<file path="src/rtl/shift_out_ctrl.sv">
// Serial frame shifter for a 3-wire chain of external shift registers
// (s_clk / s_dat / s_latch). A parallel frame is captured on start, sent
// byte 0 first and LSB first within each byte, then latched with a strobe
// and completion is reported with a one-cycle done pulse.
module shift_out_ctrl #(
  parameter int NBYTES  = 4,
  parameter int CLK_DIV = 2
) (
  input  logic                  clk,
  input  logic                  rst_n,
  input  logic                  start,
  input  logic                  abort,
  input  logic [8*NBYTES-1:0]   frame,
  output logic                  busy,
  output logic                  done,
  output logic                  s_clk,
  output logic                  s_dat,
  output logic                  s_latch
);

  localparam int DIV_W = (CLK_DIV > 1) ? $clog2(CLK_DIV) : 1;
  localparam int IDX_W = (NBYTES > 1) ? $clog2(NBYTES) : 1;
  localparam logic [DIV_W-1:0] DIV_LAST = DIV_W'(CLK_DIV - 1);
  localparam logic [IDX_W-1:0] IDX_LAST = IDX_W'(NBYTES - 1);

  typedef enum logic [2:0] {
    S_IDLE,
    S_LOAD,
    S_LOW,
    S_HIGH,
    S_LATCH,
    S_DONE
  } state_t;

  state_t                state_q, state_d;
  logic [8*NBYTES-1:0]   buf_q, buf_d;
  logic [7:0]            sr_q, sr_d;
  logic [2:0]            bit_cnt_q, bit_cnt_d;
  logic [IDX_W-1:0]      byte_idx_q, byte_idx_d;
  logic [DIV_W-1:0]      div_cnt_q, div_cnt_d;

  logic busy_q, done_q, s_clk_q, s_dat_q, s_latch_q;
  logic busy_d, done_d, s_clk_d, s_dat_d, s_latch_d;

  // Select one byte of the captured frame by index.
  function automatic logic [7:0] byte_of(input logic [8*NBYTES-1:0] b,
                                         input logic [IDX_W-1:0]    idx);
    logic [7:0] r;
    r = '0;
    for (int i = 0; i < NBYTES; i++) begin
      if (idx == IDX_W'(i)) r = b[8*i +: 8];
    end
    return r;
  endfunction

  // State, frame buffer, shift register and counters.
  always_ff @(posedge clk or negedge rst_n) begin
    if (!rst_n) begin
      state_q    <= S_IDLE;
      buf_q      <= '0;
      sr_q       <= '0;
      bit_cnt_q  <= '0;
      byte_idx_q <= '0;
      div_cnt_q  <= '0;
    end else begin
      state_q    <= state_d;
      buf_q      <= buf_d;
      sr_q       <= sr_d;
      bit_cnt_q  <= bit_cnt_d;
      byte_idx_q <= byte_idx_d;
      div_cnt_q  <= div_cnt_d;
    end
  end

  // Next-state logic: phase timing, bit/byte sequencing and abort handling.
  always_comb begin
    state_d    = state_q;
    buf_d      = buf_q;
    sr_d       = sr_q;
    bit_cnt_d  = bit_cnt_q;
    byte_idx_d = byte_idx_q;
    div_cnt_d  = div_cnt_q;

    case (state_q)
      S_IDLE: begin
        // abort outranks a simultaneous start
        if (start && !abort) begin
          buf_d   = frame;
          state_d = S_LOAD;
        end
      end

      S_LOAD: begin
        if (abort) begin
          sr_d    = '0;
          state_d = S_IDLE;
        end else begin
          sr_d       = byte_of(buf_q, '0);
          bit_cnt_d  = '0;
          byte_idx_d = '0;
          div_cnt_d  = '0;
          state_d    = S_LOW;
        end
      end

      S_LOW: begin
        if (abort) begin
          sr_d    = '0;
          state_d = S_IDLE;
        end else if (div_cnt_q == DIV_LAST) begin
          div_cnt_d = '0;
          state_d   = S_HIGH;
        end else begin
          div_cnt_d = div_cnt_q + 1'b1;
        end
      end

      S_HIGH: begin
        if (abort) begin
          sr_d    = '0;
          state_d = S_IDLE;
        end else if (div_cnt_q == DIV_LAST) begin
          div_cnt_d = '0;
          if (bit_cnt_q != 3'd7) begin
            sr_d      = {1'b0, sr_q[7:1]};
            bit_cnt_d = bit_cnt_q + 1'b1;
            state_d   = S_LOW;
          end else if (byte_idx_q != IDX_LAST) begin
            // next byte is loaded straight away, no gap cycle
            sr_d       = byte_of(buf_q, byte_idx_q + 1'b1);
            bit_cnt_d  = '0;
            byte_idx_d = byte_idx_q + 1'b1;
            state_d    = S_LOW;
          end else begin
            state_d = S_LATCH;
          end
        end else begin
          div_cnt_d = div_cnt_q + 1'b1;
        end
      end

      S_LATCH: begin
        if (div_cnt_q == DIV_LAST) begin
          div_cnt_d = '0;
          state_d   = S_DONE;
        end else begin
          div_cnt_d = div_cnt_q + 1'b1;
        end
      end

      S_DONE: begin
        state_d = S_IDLE;
      end

      default: begin
        state_d = S_IDLE;
      end
    endcase
  end

  // Output decode from the next state so the pins leave flops glitch-free.
  always_comb begin
    busy_d    = (state_d != S_IDLE);
    done_d    = (state_d == S_DONE);
    s_clk_d   = (state_d == S_HIGH);
    s_latch_d = (state_d == S_LATCH);
    s_dat_d   = ((state_d == S_LOW) || (state_d == S_HIGH)) ? sr_d[0] : 1'b0;
  end

  // Registered outputs toward the external chain.
  always_ff @(posedge clk or negedge rst_n) begin
    if (!rst_n) begin
      busy_q    <= 1'b0;
      done_q    <= 1'b0;
      s_clk_q   <= 1'b0;
      s_dat_q   <= 1'b0;
      s_latch_q <= 1'b0;
    end else begin
      busy_q    <= busy_d;
      done_q    <= done_d;
      s_clk_q   <= s_clk_d;
      s_dat_q   <= s_dat_d;
      s_latch_q <= s_latch_d;
    end
  end

  assign busy    = busy_q;
  assign done    = done_q;
  assign s_clk   = s_clk_q;
  assign s_dat   = s_dat_q;
  assign s_latch = s_latch_q;

endmodule

</file>
<file path="config.mk">
export PLATFORM = ihp-sg13g2
export DESIGN_NAME = shift_out_ctrl
export DESIGN_NICKNAME = d
export VERILOG_FILES = /design/src/rtl/shift_out_ctrl.sv
export SDC_FILE = /design/constraint.sdc
export NUM_CORES = 1
export LEC_CHECK = 0
export ABC_AREA = 1
export BUFFER_PORTS_ARGS = -buffer_cell sg13g2_buf_2
export CORE_MARGIN = 20
export CORE_UTILIZATION = 45
export DETAILED_ROUTE_END_ITERATION = 10
export GPL_TIMING_DRIVEN = 0
export PLACE_DENSITY_LB_ADDON = 0.08
export SYNTH_ARGS = -nofsm -noshare
export SYNTH_HDL_FRONTEND = slang
export SYNTH_SLANG_ARGS = --single-unit
</file>
<file path="constraint.sdc">
create_clock -name clk -period 1.2 [get_ports clk]
set_input_delay 0.24 -clock clk [delete_from_list [all_inputs] [get_ports clk]]
set_output_delay 0.24 -clock clk [all_outputs]
set_load 0.05 [all_outputs]
</file>
==> flow_metrics.env, run 1 <==
export IMPL_status="finished clean"
export IMPL_ys_seq_area_share_pct=58.7
export IMPL_fin_skew_ns=0.00496
export IMPL_p_clk_share_pct=11.8
export IMPL_cts_clk_slew_worst_paths_ns=0.05
export IMPL_core_sq_um=9430
export IMPL_antenna_found_initial=0
export IMPL_crit_fanout=8
export IMPL_slowest_delay_ns=0.23
export IMPL_routabilityCongestion=0.492
export IMPL_dpl_worst_slack_ns=-0.199
export IMPL_overflow=0
export IMPL_drc=0
export IMPL_cts_root_buf="buf_4"
export IMPL_area_delta_synth_final_pct=15.7
export IMPL_seq_area_sq_um=2650
export IMPL_synth_warnings=1
export IMPL_crit_start="state_q[1]"
export IMPL_hold_path_class="in2reg"
export IMPL_drive_gt1_share_pct=22.0
export IMPL_finalMaxSlewViolations=0
export IMPL_multi_input_area_sq_um=1780
export IMPL_port_buffer_count=40
export IMPL_period_needed_ns=1.13
export IMPL_drv_fanout=0
export IMPL_timing_final_crit_share_pct=94.2
export IMPL_routed_wl_um=7980
export IMPL_ant_nets=0
export IMPL_p_seq_share_pct=67.3
export IMPL_fin_ws_ns=0.0700
export IMPL_ys_seq_elements=54
export IMPL_p_sw_share_pct=21.3
export IMPL_power_density_nw_per_um2=1060
export IMPL_grt_use_total_pct=5.94
export IMPL_dpl_hpwl_um=6080
export IMPL_wl_per_cell_um=25.1
export IMPL_synth_cells=249
export IMPL_worst_hold_startpoint="frame[12]"
export IMPL_maxSlewHeadroom_pct=90.5
export IMPL_ios=41
export IMPL_p_leak_nw=291
export IMPL_setup_viol=0
export IMPL_startpoint_type="register"
export IMPL_p_comb_share_pct=20.9
export IMPL_grt_pass1_wl_um=12600
export IMPL_clock_fmax_mhz=885
export IMPL_netSwitchingPower_mw=1.18
export IMPL_yosys_cell_types_count=17
export IMPL_wirelength_metal2_um=4410
export IMPL_cts_tree="built"
export IMPL_htree_levels=3
export IMPL_rows=25
export IMPL_crit_path_end_kind="register"
export IMPL_dr_pass1_iters=4
export IMPL_netlist_area_sq_um=4510
export IMPL_finalInstanceArea_sq_um=5220
export IMPL_drtIter0Drc=106
export IMPL_power_mw=5.52
export IMPL_final_setup_tns_ns=0
export IMPL_clkSinkCount=54
export IMPL_start_util_pct=47.8
export IMPL_wl_metal3_um=3440
export IMPL_synth_nets=285
export IMPL_worst_slew_pin_slew_ns=0.237
export IMPL_die_y_um=140
export IMPL_antenna_cells=0
export IMPL_fin_util_pct=55.3
export IMPL_criticalPathCategory="reg2reg"
export IMPL_ir_worst_vdd_v=0.00836
export IMPL_finalHoldViolCount=0
export IMPL_crit_arrival_ns=1.25
export IMPL_crit_required_ns=1.32
export IMPL_r2r_start="state_q[1]"
export IMPL_taps=0
export IMPL_intPower_mw=4.34
export IMPL_grt_pass1_vias=1960
export IMPL_avgSynthCellArea_sq_um=18.1
export IMPL_route_metal4_wl_um=134
export IMPL_vias=1852
export IMPL_cts_buffer_depth=2
export IMPL_layout_nets=354
export IMPL_via_per_inst=5.82
export IMPL_cpMaxStageDelayCell="dfrbpq_1"
export IMPL_cts_inserted_buffers=9
export IMPL_clk_latency_ns=0.24
export IMPL_max_cap_violations=0
export IMPL_nFillCells=513
export IMPL_placed_area_sq_um=4980
export IMPL_cp_cell_sequence="nor2_2, nand3_1, buf_2, buf_1, buf_2, mux2_1"
export IMPL_grt_max_degree=9
export IMPL_crit_path_frequent_cell="buf_2"
export IMPL_dieArea_sq_um=19600
export IMPL_die_w_um=140
cell families after synthesis:
group,after synthesis,synth area share (%)
buffers and inverters,22,2.86
AO/OA/AOI/OAI,25,5.23
multiplexers,32,12.9
AND/OR/NAND/NOR,115,20.1
XOR/XNOR,1,0.322
flip-flops,54,58.7
power by group through the flow:
| stage | logic (mW) | registers [mW] | clock network, mW |
|---|---|---|---|
| floorplan | 0.817 | 3.70 | 0 |
| global route | 1.29 | 3.77 | 0.743 |
| global placement | 1.09 | 3.74 | 0 |
| finish | 1.15 | 3.71 | 0.651 |
| detailed placement | 1.12 | 3.75 | 0 |
| CTS | 1.13 | 3.72 | 0.671 |
metrics by stage:
stage / hold slack (ns) / cells
final: 0.190 / 318
after global routing: 0.158 / 318
after CTS: 0.176 / 315
after detailed placement: 0.284 / 303
after global placement: 0.282 / 289
after floorplan: 0.272 / 249
critical path: cells and delay by family, from the launching register on:
| family | cells | cell delay [ns] |
|---|---|---|
| flip-flops | 1 | 0.23 |
| buffers and inverters | 3 | 0.42 |
| AND/OR/NAND/NOR | 2 | 0.21 |
| multiplexers | 1 | 0.16 |
registers in the layout, summed over array words and instances, names as in the netlist:
name / flops
buf_q: 32
sr_q: 8
bit_cnt_q: 3
state_q: 3
byte_idx_q: 2
busy: 1
div_cnt_q: 1
done: 1
s_clk: 1
s_dat: 1
s_latch: 1
cell usage in the layout, fill, tap and decap left out:
cell type and instances:
nand2_1 62, dfrbpq_1 52, buf_2 44, mux2_1 32
nand3_1 21, inv_1 19, buf_1 16, nor2_1 14
buf_4 12, a21oi_1 11, o21ai_1 9, nor2_2 7
a22oi_1 5, nor2b_1 4, nor3_2 2, dfrbpq_2 2
nand2_2 1, nor2b_2 1, nand2b_2 1, xnor2_1 1
nor3_1 1, nand3b_1 1
cell usage after synthesis:
master	number	area [sq um]
nor3_1	3	27.2
nand2_2	1	10.9
nor2b_1	5	45.4
o21ai_1	9	81.6
dfrbpq_1	54	2650
mux2_1	32	581
nor2_2	2	21.8
a22oi_1	5	54.2
a21oi_1	11	99.8
nand2_1	62	450
buf_1	5	36.3
xnor2_1	1	14.5
nand2b_1	1	9.07
nor2_1	19	138
nand3_1	21	191
nand3b_1	1	12.7
inv_1	17	92.5
cell type report:
| class | instances | area share, % |
|---|---|---|
| repair buffers | 58 | 9.94 |
| plain buffers | 5 | 0.765 |
| flip-flops and latches | 54 | 50.7 |
| clock inverters | 2 | 0.209 |
| multi-input cells | 173 | 34.1 |
| clock buffers | 9 | 2.50 |
| inverters | 17 | 1.77 |
per-layer routing:
metal,global-route usage (%),share of wire (%)
Metal4,0,1.7
Metal2,15.5,55
Metal5,0,0
Metal3,9.04,43
path summary, 6_finish.rpt:
check,end,slack (ns),cells past startpoint
setup / recovery,buf_q[28],0.07,6
hold / removal,buf_q[12],0.19,2
setup reg to reg,buf_q[28],0.07,6
hold reg to reg,sr_q[1],0.30,2
max in group asynchronous,buf_q[4],0.54,3
min in group asynchronous,sr_q[0],0.36,2
timing repair:
| item | in CTS | in global routing |
|---|---|---|
| hold buffers | 0 | 0 |
| setup buffers | 1 | 3 |
| resized for setup | 8 | 13 |
| pin swaps | 1 | 3 |
| endpoints found under the hold margin | 0 | 0 |
| endpoints found under the setup margin | 37 | 39 |
No activity file was read; power rests on OpenSTA's default activity.
==> inputs of run 2 (changes only) <==
--- a/config.mk
+++ b/config.mk
@@ -11,7 +11,8 @@
 export CORE_UTILIZATION = 45
 export DETAILED_ROUTE_END_ITERATION = 10
 export GPL_TIMING_DRIVEN = 0
-export PLACE_DENSITY_LB_ADDON = 0.08
+export PLACE_DENSITY = 0.67
+export SLEW_MARGIN = 20
 export SYNTH_ARGS = -nofsm -noshare
 export SYNTH_HDL_FRONTEND = slang
 export SYNTH_SLANG_ARGS = --single-unit
==> flow_metrics.env, run 2 (synthesis gave the netlist of run 1 again) <==
export IMPL_fin_skew_ns=0.00323
export IMPL_crit_arrival_ns=1.24
export IMPL_area_delta_synth_final_pct=15.2
export IMPL_final_cell_mix="62 x nand2_1, 53 x dfrbpq_1, 45 x buf_2"
export IMPL_htree_levels=3
export IMPL_grt_pass1_vias=1866
export IMPL_crit_fanout=8
export IMPL_top_register="buf_q"
export IMPL_grt_max_degree=9
export IMPL_worst_slew_pin_slew_ns=0.350
export IMPL_hold_path_class="in2reg"
export IMPL_die_w_um=140
export IMPL_cts_hold_buf=0
export IMPL_power_density_nw_per_um2=1060
export IMPL_antenna_found_initial=0
export IMPL_clkSinkCount=54
export IMPL_largest_reg_flops=32
export IMPL_drv_fanout=0
export IMPL_fin_ws_ns=0.0816
export IMPL_routed_wl_um=7560
export IMPL_port_buffer_count=40
export IMPL_finalMaxSlewViolations=0
export IMPL_clk_latency_ns=0.23
export IMPL_cts_buffer_depth=2
export IMPL_grt_pass1_wl_um=11700
export IMPL_antenna_cells=0
export IMPL_status="finished clean"
export IMPL_grt_use_total_pct=5.44
export IMPL_cts_tree="built"
export IMPL_via_per_inst=5.74
export IMPL_vias=1820
export IMPL_nFillCells=526
export IMPL_top_regs="buf_q (32), sr_q (8)"
export IMPL_start_util_pct=47.8
export IMPL_layout_nets=353
export IMPL_die_y_um=140
export IMPL_cts_inserted_buffers=9
export IMPL_wl_per_cell_um=23.8
export IMPL_wl_metal3_um=3410
export IMPL_finalHoldViolCount=0
export IMPL_dr_pass1_iters=4
export IMPL_cts_root_buf="buf_4"
export IMPL_criticalPathCategory="reg2reg"
export IMPL_crit_path_end_kind="register"
export IMPL_dieArea_sq_um=19600
export IMPL_maxSlewHeadroom_pct=86.1
export IMPL_setup_viol=0
export IMPL_core_sq_um=9430
export IMPL_cts_clk_slew_worst_paths_ns=0.05
export IMPL_rows=25
export IMPL_clock_fmax_mhz=894
export IMPL_timing_final_crit_share_pct=93.2
export IMPL_period_needed_ns=1.12
export IMPL_dpl_hpwl_um=5870
export IMPL_dpl_worst_slack_ns=-0.175
export IMPL_ir_worst_vdd_v=0.00960
export IMPL_holdWs_ns=0.193
export IMPL_fin_util_pct=55.1
export IMPL_rsz0062_at_grt="true"
export IMPL_drtIter0Drc=95
export IMPL_overflow=0
export IMPL_taps=0
export IMPL_p_leak_nw=292
export IMPL_drive_gt1_share_pct=21.1
export IMPL_ant_nets=0
export IMPL_startpoint_type="register"
export IMPL_routabilityCongestion=0.504
export IMPL_drc=0
export IMPL_ios=41
export IMPL_crit_required_ns=1.32
export IMPL_route_metal4_wl_um=99
export IMPL_wirelength_metal2_um=4050
export IMPL_max_cap_violations=0
export IMPL_layout_commonest_cell="nand2_1"
==> run 2: final timing paths <==
kind	slack, ns	depth (start not counted)	endpoint	from
max in group asynchronous	0.32	4	buf_q[14]	rst_n
max reg2reg	0.08	6	sr_q[3]	byte_idx_q[1]
min	0.19	2	buf_q[27]	frame[27]
min in group asynchronous	0.33	2	buf_q[24]	rst_n
min reg2reg	0.30	2	sr_q[3]	sr_q[3]
max	0.08	6	sr_q[3]	byte_idx_q[1]
==> run 2: worst max-delay path, cell delays in order (launching register included) <==
cell,delay [ns]
dfrbpq_1,0.27
nor2b_1,0.35
nand2_1,0.11
nand3_1,0.07
nor2b_1,0.12
nor2_1,0.05
nand2_1,0.03
==> run 2: cell type report <==
class                           count  area, sq um  area share [%]
Inverter                           17         92.5            1.78
Sequential cell                    54         2650            51.0
Timing Repair Buffer               57          501            9.64
Clock inverter                      2         10.9           0.210
Clock buffer                        9          131            2.51
Multi-Input combinational cell    173         1770            34.2
Buffer                              5         38.1           0.733
==> run 2: metal layers <==
| layer | GRT usage, % | share of wire, % |
|---|---|---|
| Metal2 | 13.7 | 54 |
| Metal4 | 0 | 1.3 |
| Metal3 | 8.68 | 45 |
| Metal5 | 0 | 0 |
==> run 2: repair_timing <==
action                                  in CTS  in global routing
setup buffers                                1                  2
pin swaps                                    0                  1
endpoints found under the setup margin      35                 37
gates resized for setup                      6                 10
==> run 2: through the flow <==
stage | power [mW] | area (sq um) | instances | setup TNS [ns]
floorplan | 4.52 | 4510 | 249 | 0
global placement | 4.81 | 4870 | 289 | -1.34
detailed placement | 4.86 | 4980 | 303 | -3.72
CTS | 5.52 | 5140 | 315 | -0.0590
global route | 5.75 | 5190 | 317 | -0.0388
finish | 5.49 | 5190 | 317 | 0
==> run 2: where the power goes <==
part           switching, mW  internal [mW]
logic                  0.534          0.599
clock network          0.366          0.281
registers              0.269           3.44
total                   1.17           4.32
==> inputs of run 3 (changes only) <==
--- a/config.mk
+++ b/config.mk
@@ -11,7 +11,7 @@
 export CORE_UTILIZATION = 45
 export DETAILED_ROUTE_END_ITERATION = 10
 export GPL_TIMING_DRIVEN = 0
-export PLACE_DENSITY = 0.67
+export PLACE_DENSITY = 0.73
 export SLEW_MARGIN = 20
 export SYNTH_ARGS = -nofsm -noshare
 export SYNTH_HDL_FRONTEND = slang
==> flow_metrics.env, run 3 (synthesis gave the netlist of run 1 again) <==
export IMPL_status="finished clean"
export IMPL_p_sw_share_pct=21.5
export IMPL_dr_pass1_iters=4
export IMPL_antenna_found_initial=0
export IMPL_crit_required_ns=1.31
export IMPL_grt_use_total_pct=5.77
export IMPL_antenna_cells=0
export IMPL_power_mw=5.53
export IMPL_clkSinkCount=54
export IMPL_crit_fanout=8
export IMPL_p_comb_share_pct=20.8
export IMPL_layout_commonest_cell="nand2_1"
export IMPL_dieArea_sq_um=19600
export IMPL_grt_pass1_vias=1957
export IMPL_power_density_nw_per_um2=1060
export IMPL_wl_metal3_um=3610
export IMPL_period_needed_ns=1.13
export IMPL_max_cap_violations=0
export IMPL_grt_max_degree=9
export IMPL_crit_family="simple AND/OR/NAND/NOR gates"
export IMPL_ios=41
export IMPL_slowest_delay_ns=0.23
export IMPL_taps=0
export IMPL_finalMaxSlewViolations=0
export IMPL_crit_path_end_kind="register"
export IMPL_final_cell_mix="62 x nand2_1, 52 x dfrbpq_1, 42 x buf_2"
export IMPL_rsz0062_at_grt="false"
export IMPL_largest_reg_flops=32
export IMPL_fin_skew_ns=0.0109
export IMPL_layout_nets=355
export IMPL_crit_path_frequent_cell="nor2_2"
export IMPL_port_buffer_count=40
export IMPL_grt_pass1_wl_um=12500
export IMPL_top_register="buf_q"
export IMPL_cts_root_buf="buf_4"
export IMPL_p_seq_share_pct=67.2
export IMPL_cpMaxStageDelayCell="dfrbpq_2"
export IMPL_route_metal4_wl_um=112
export IMPL_start_util_pct=47.8
export IMPL_wl_per_cell_um=24.8
export IMPL_vias=1844
export IMPL_dpl_hpwl_um=6040
export IMPL_cts_hold_buf=0
export IMPL_fin_ws_ns=0.0738
export IMPL_wirelength_metal2_um=4210
export IMPL_highest_layer="Metal4"
export IMPL_core_sq_um=9430
export IMPL_cp_cell_sequence="nor2_2, nand3_1, nor2_2, buf_4, nand2_2, a21oi_1, nor2_1, nand2_1"
export IMPL_drc=0
export IMPL_cts_buffer_depth=2
export IMPL_critPathBufInv=1
export IMPL_timing_final_crit_share_pct=93.9
export IMPL_maxSlewHeadroom_pct=90.4
export IMPL_drtIter0Drc=95
export IMPL_die_y_um=140
export IMPL_via_per_inst=5.78
export IMPL_cts_clk_slew_worst_paths_ns=0.06
export IMPL_area_delta_synth_final_pct=15.8
export IMPL_die_w_um=140
export IMPL_ant_nets=0
export IMPL_clk_latency_ns=0.24
export IMPL_rows=25
export IMPL_cts_inserted_buffers=9
export IMPL_dpl_worst_slack_ns=-0.176
export IMPL_hold_path_class="in2reg"
export IMPL_routabilityCongestion=0.510
export IMPL_finalHoldViolCount=0
export IMPL_criticalPathCategory="reg2reg"
export IMPL_crit_arrival_ns=1.24
export IMPL_clock_fmax_mhz=888
export IMPL_p_leak_nw=288
export IMPL_cts_tree="built"
export IMPL_p_clk_share_pct=11.9
export IMPL_startpoint_type="register"
export IMPL_ir_worst_vdd_v=0.0105
export IMPL_drv_fanout=0
export IMPL_drive_gt1_share_pct=21.3
export IMPL_netSwitchingPower_mw=1.19
export IMPL_worst_slew_pin_slew_ns=0.241
export IMPL_setup_viol=0
export IMPL_routed_wl_um=7930
export IMPL_htree_levels=3
export IMPL_intPower_mw=4.34
export IMPL_overflow=0
export IMPL_top_regs="buf_q (32), sr_q (8)"
==> run 3: cell types whose count changed in the layout (fill, tap and decap cells not counted), sizes merged <==
| cell | change |
|---|---|
| buf | +2 |
==> run 3: power by group through the flow <==
| stage | logic [mW] | clock network, mW | registers (mW) |
|---|---|---|---|
| floorplan | 0.817 | 0 | 3.70 |
| global placement | 1.07 | 0 | 3.74 |
| detailed placement | 1.11 | 0 | 3.75 |
| CTS | 1.14 | 0.680 | 3.72 |
| global route | 1.27 | 0.753 | 3.78 |
| finish | 1.15 | 0.659 | 3.72 |
==> run 3: area by class of cell <==
| type | count | area [sq um] |
|---|---|---|
| fillers | 529 | 4210 |
| flip-flops and latches | 54 | 2650 |
| multi-input cells | 173 | 1770 |
| repair buffers | 60 | 541 |
| clock buffers | 9 | 131 |
| inverters | 17 | 92.5 |
| plain buffers | 4 | 29.0 |
| clock inverters | 2 | 10.9 |
==> run 3: worst paths after layout <==
check	startpoint	endpoint	slack [ns]	depth (start not counted)
max	state_q[2]	sr_q[2]	0.07	8
min	frame[7]	buf_q[7]	0.20	2
max reg2reg	state_q[2]	sr_q[2]	0.07	8
min reg2reg	sr_q[2]	sr_q[2]	0.30	2
max in group asynchronous	rst_n	buf_q[22]	0.31	4
min in group asynchronous	rst_n	buf_q[9]	0.51	3
==> run 3: timing repair <==
| action | in CTS | in global routing |
|---|---|---|
| gates resized for setup | 7 | 11 |
| setup buffers | 3 | 3 |
| pin swaps | 2 | 4 |
| setup endpoints to repair | 35 | 29 |
==> run 3: layer usage <==
metal,up-vias,track usage [%]
Metal5,-,0
Metal2,818,14.3
Metal1,1012,-
Metal4,0,0
Metal3,14,9.40
==> run 3: stage by stage <==
stage / setup TNS [ns] / std cells / util (%) / hold WS, ns / area (sq um)
finish: 0 / 319 / 55.4 / 0.196 / 5230
global route: 0 / 319 / 55.4 / 0.164 / 5230
CTS: 0 / 316 / 54.7 / 0.182 / 5160
detailed placement: -4.42 / 303 / 52.7 / 0.284 / 4980
global placement: -1.56 / 289 / 51.7 / 0.282 / 4870
floorplan: 0 / 249 / - / 0.272 / 4510
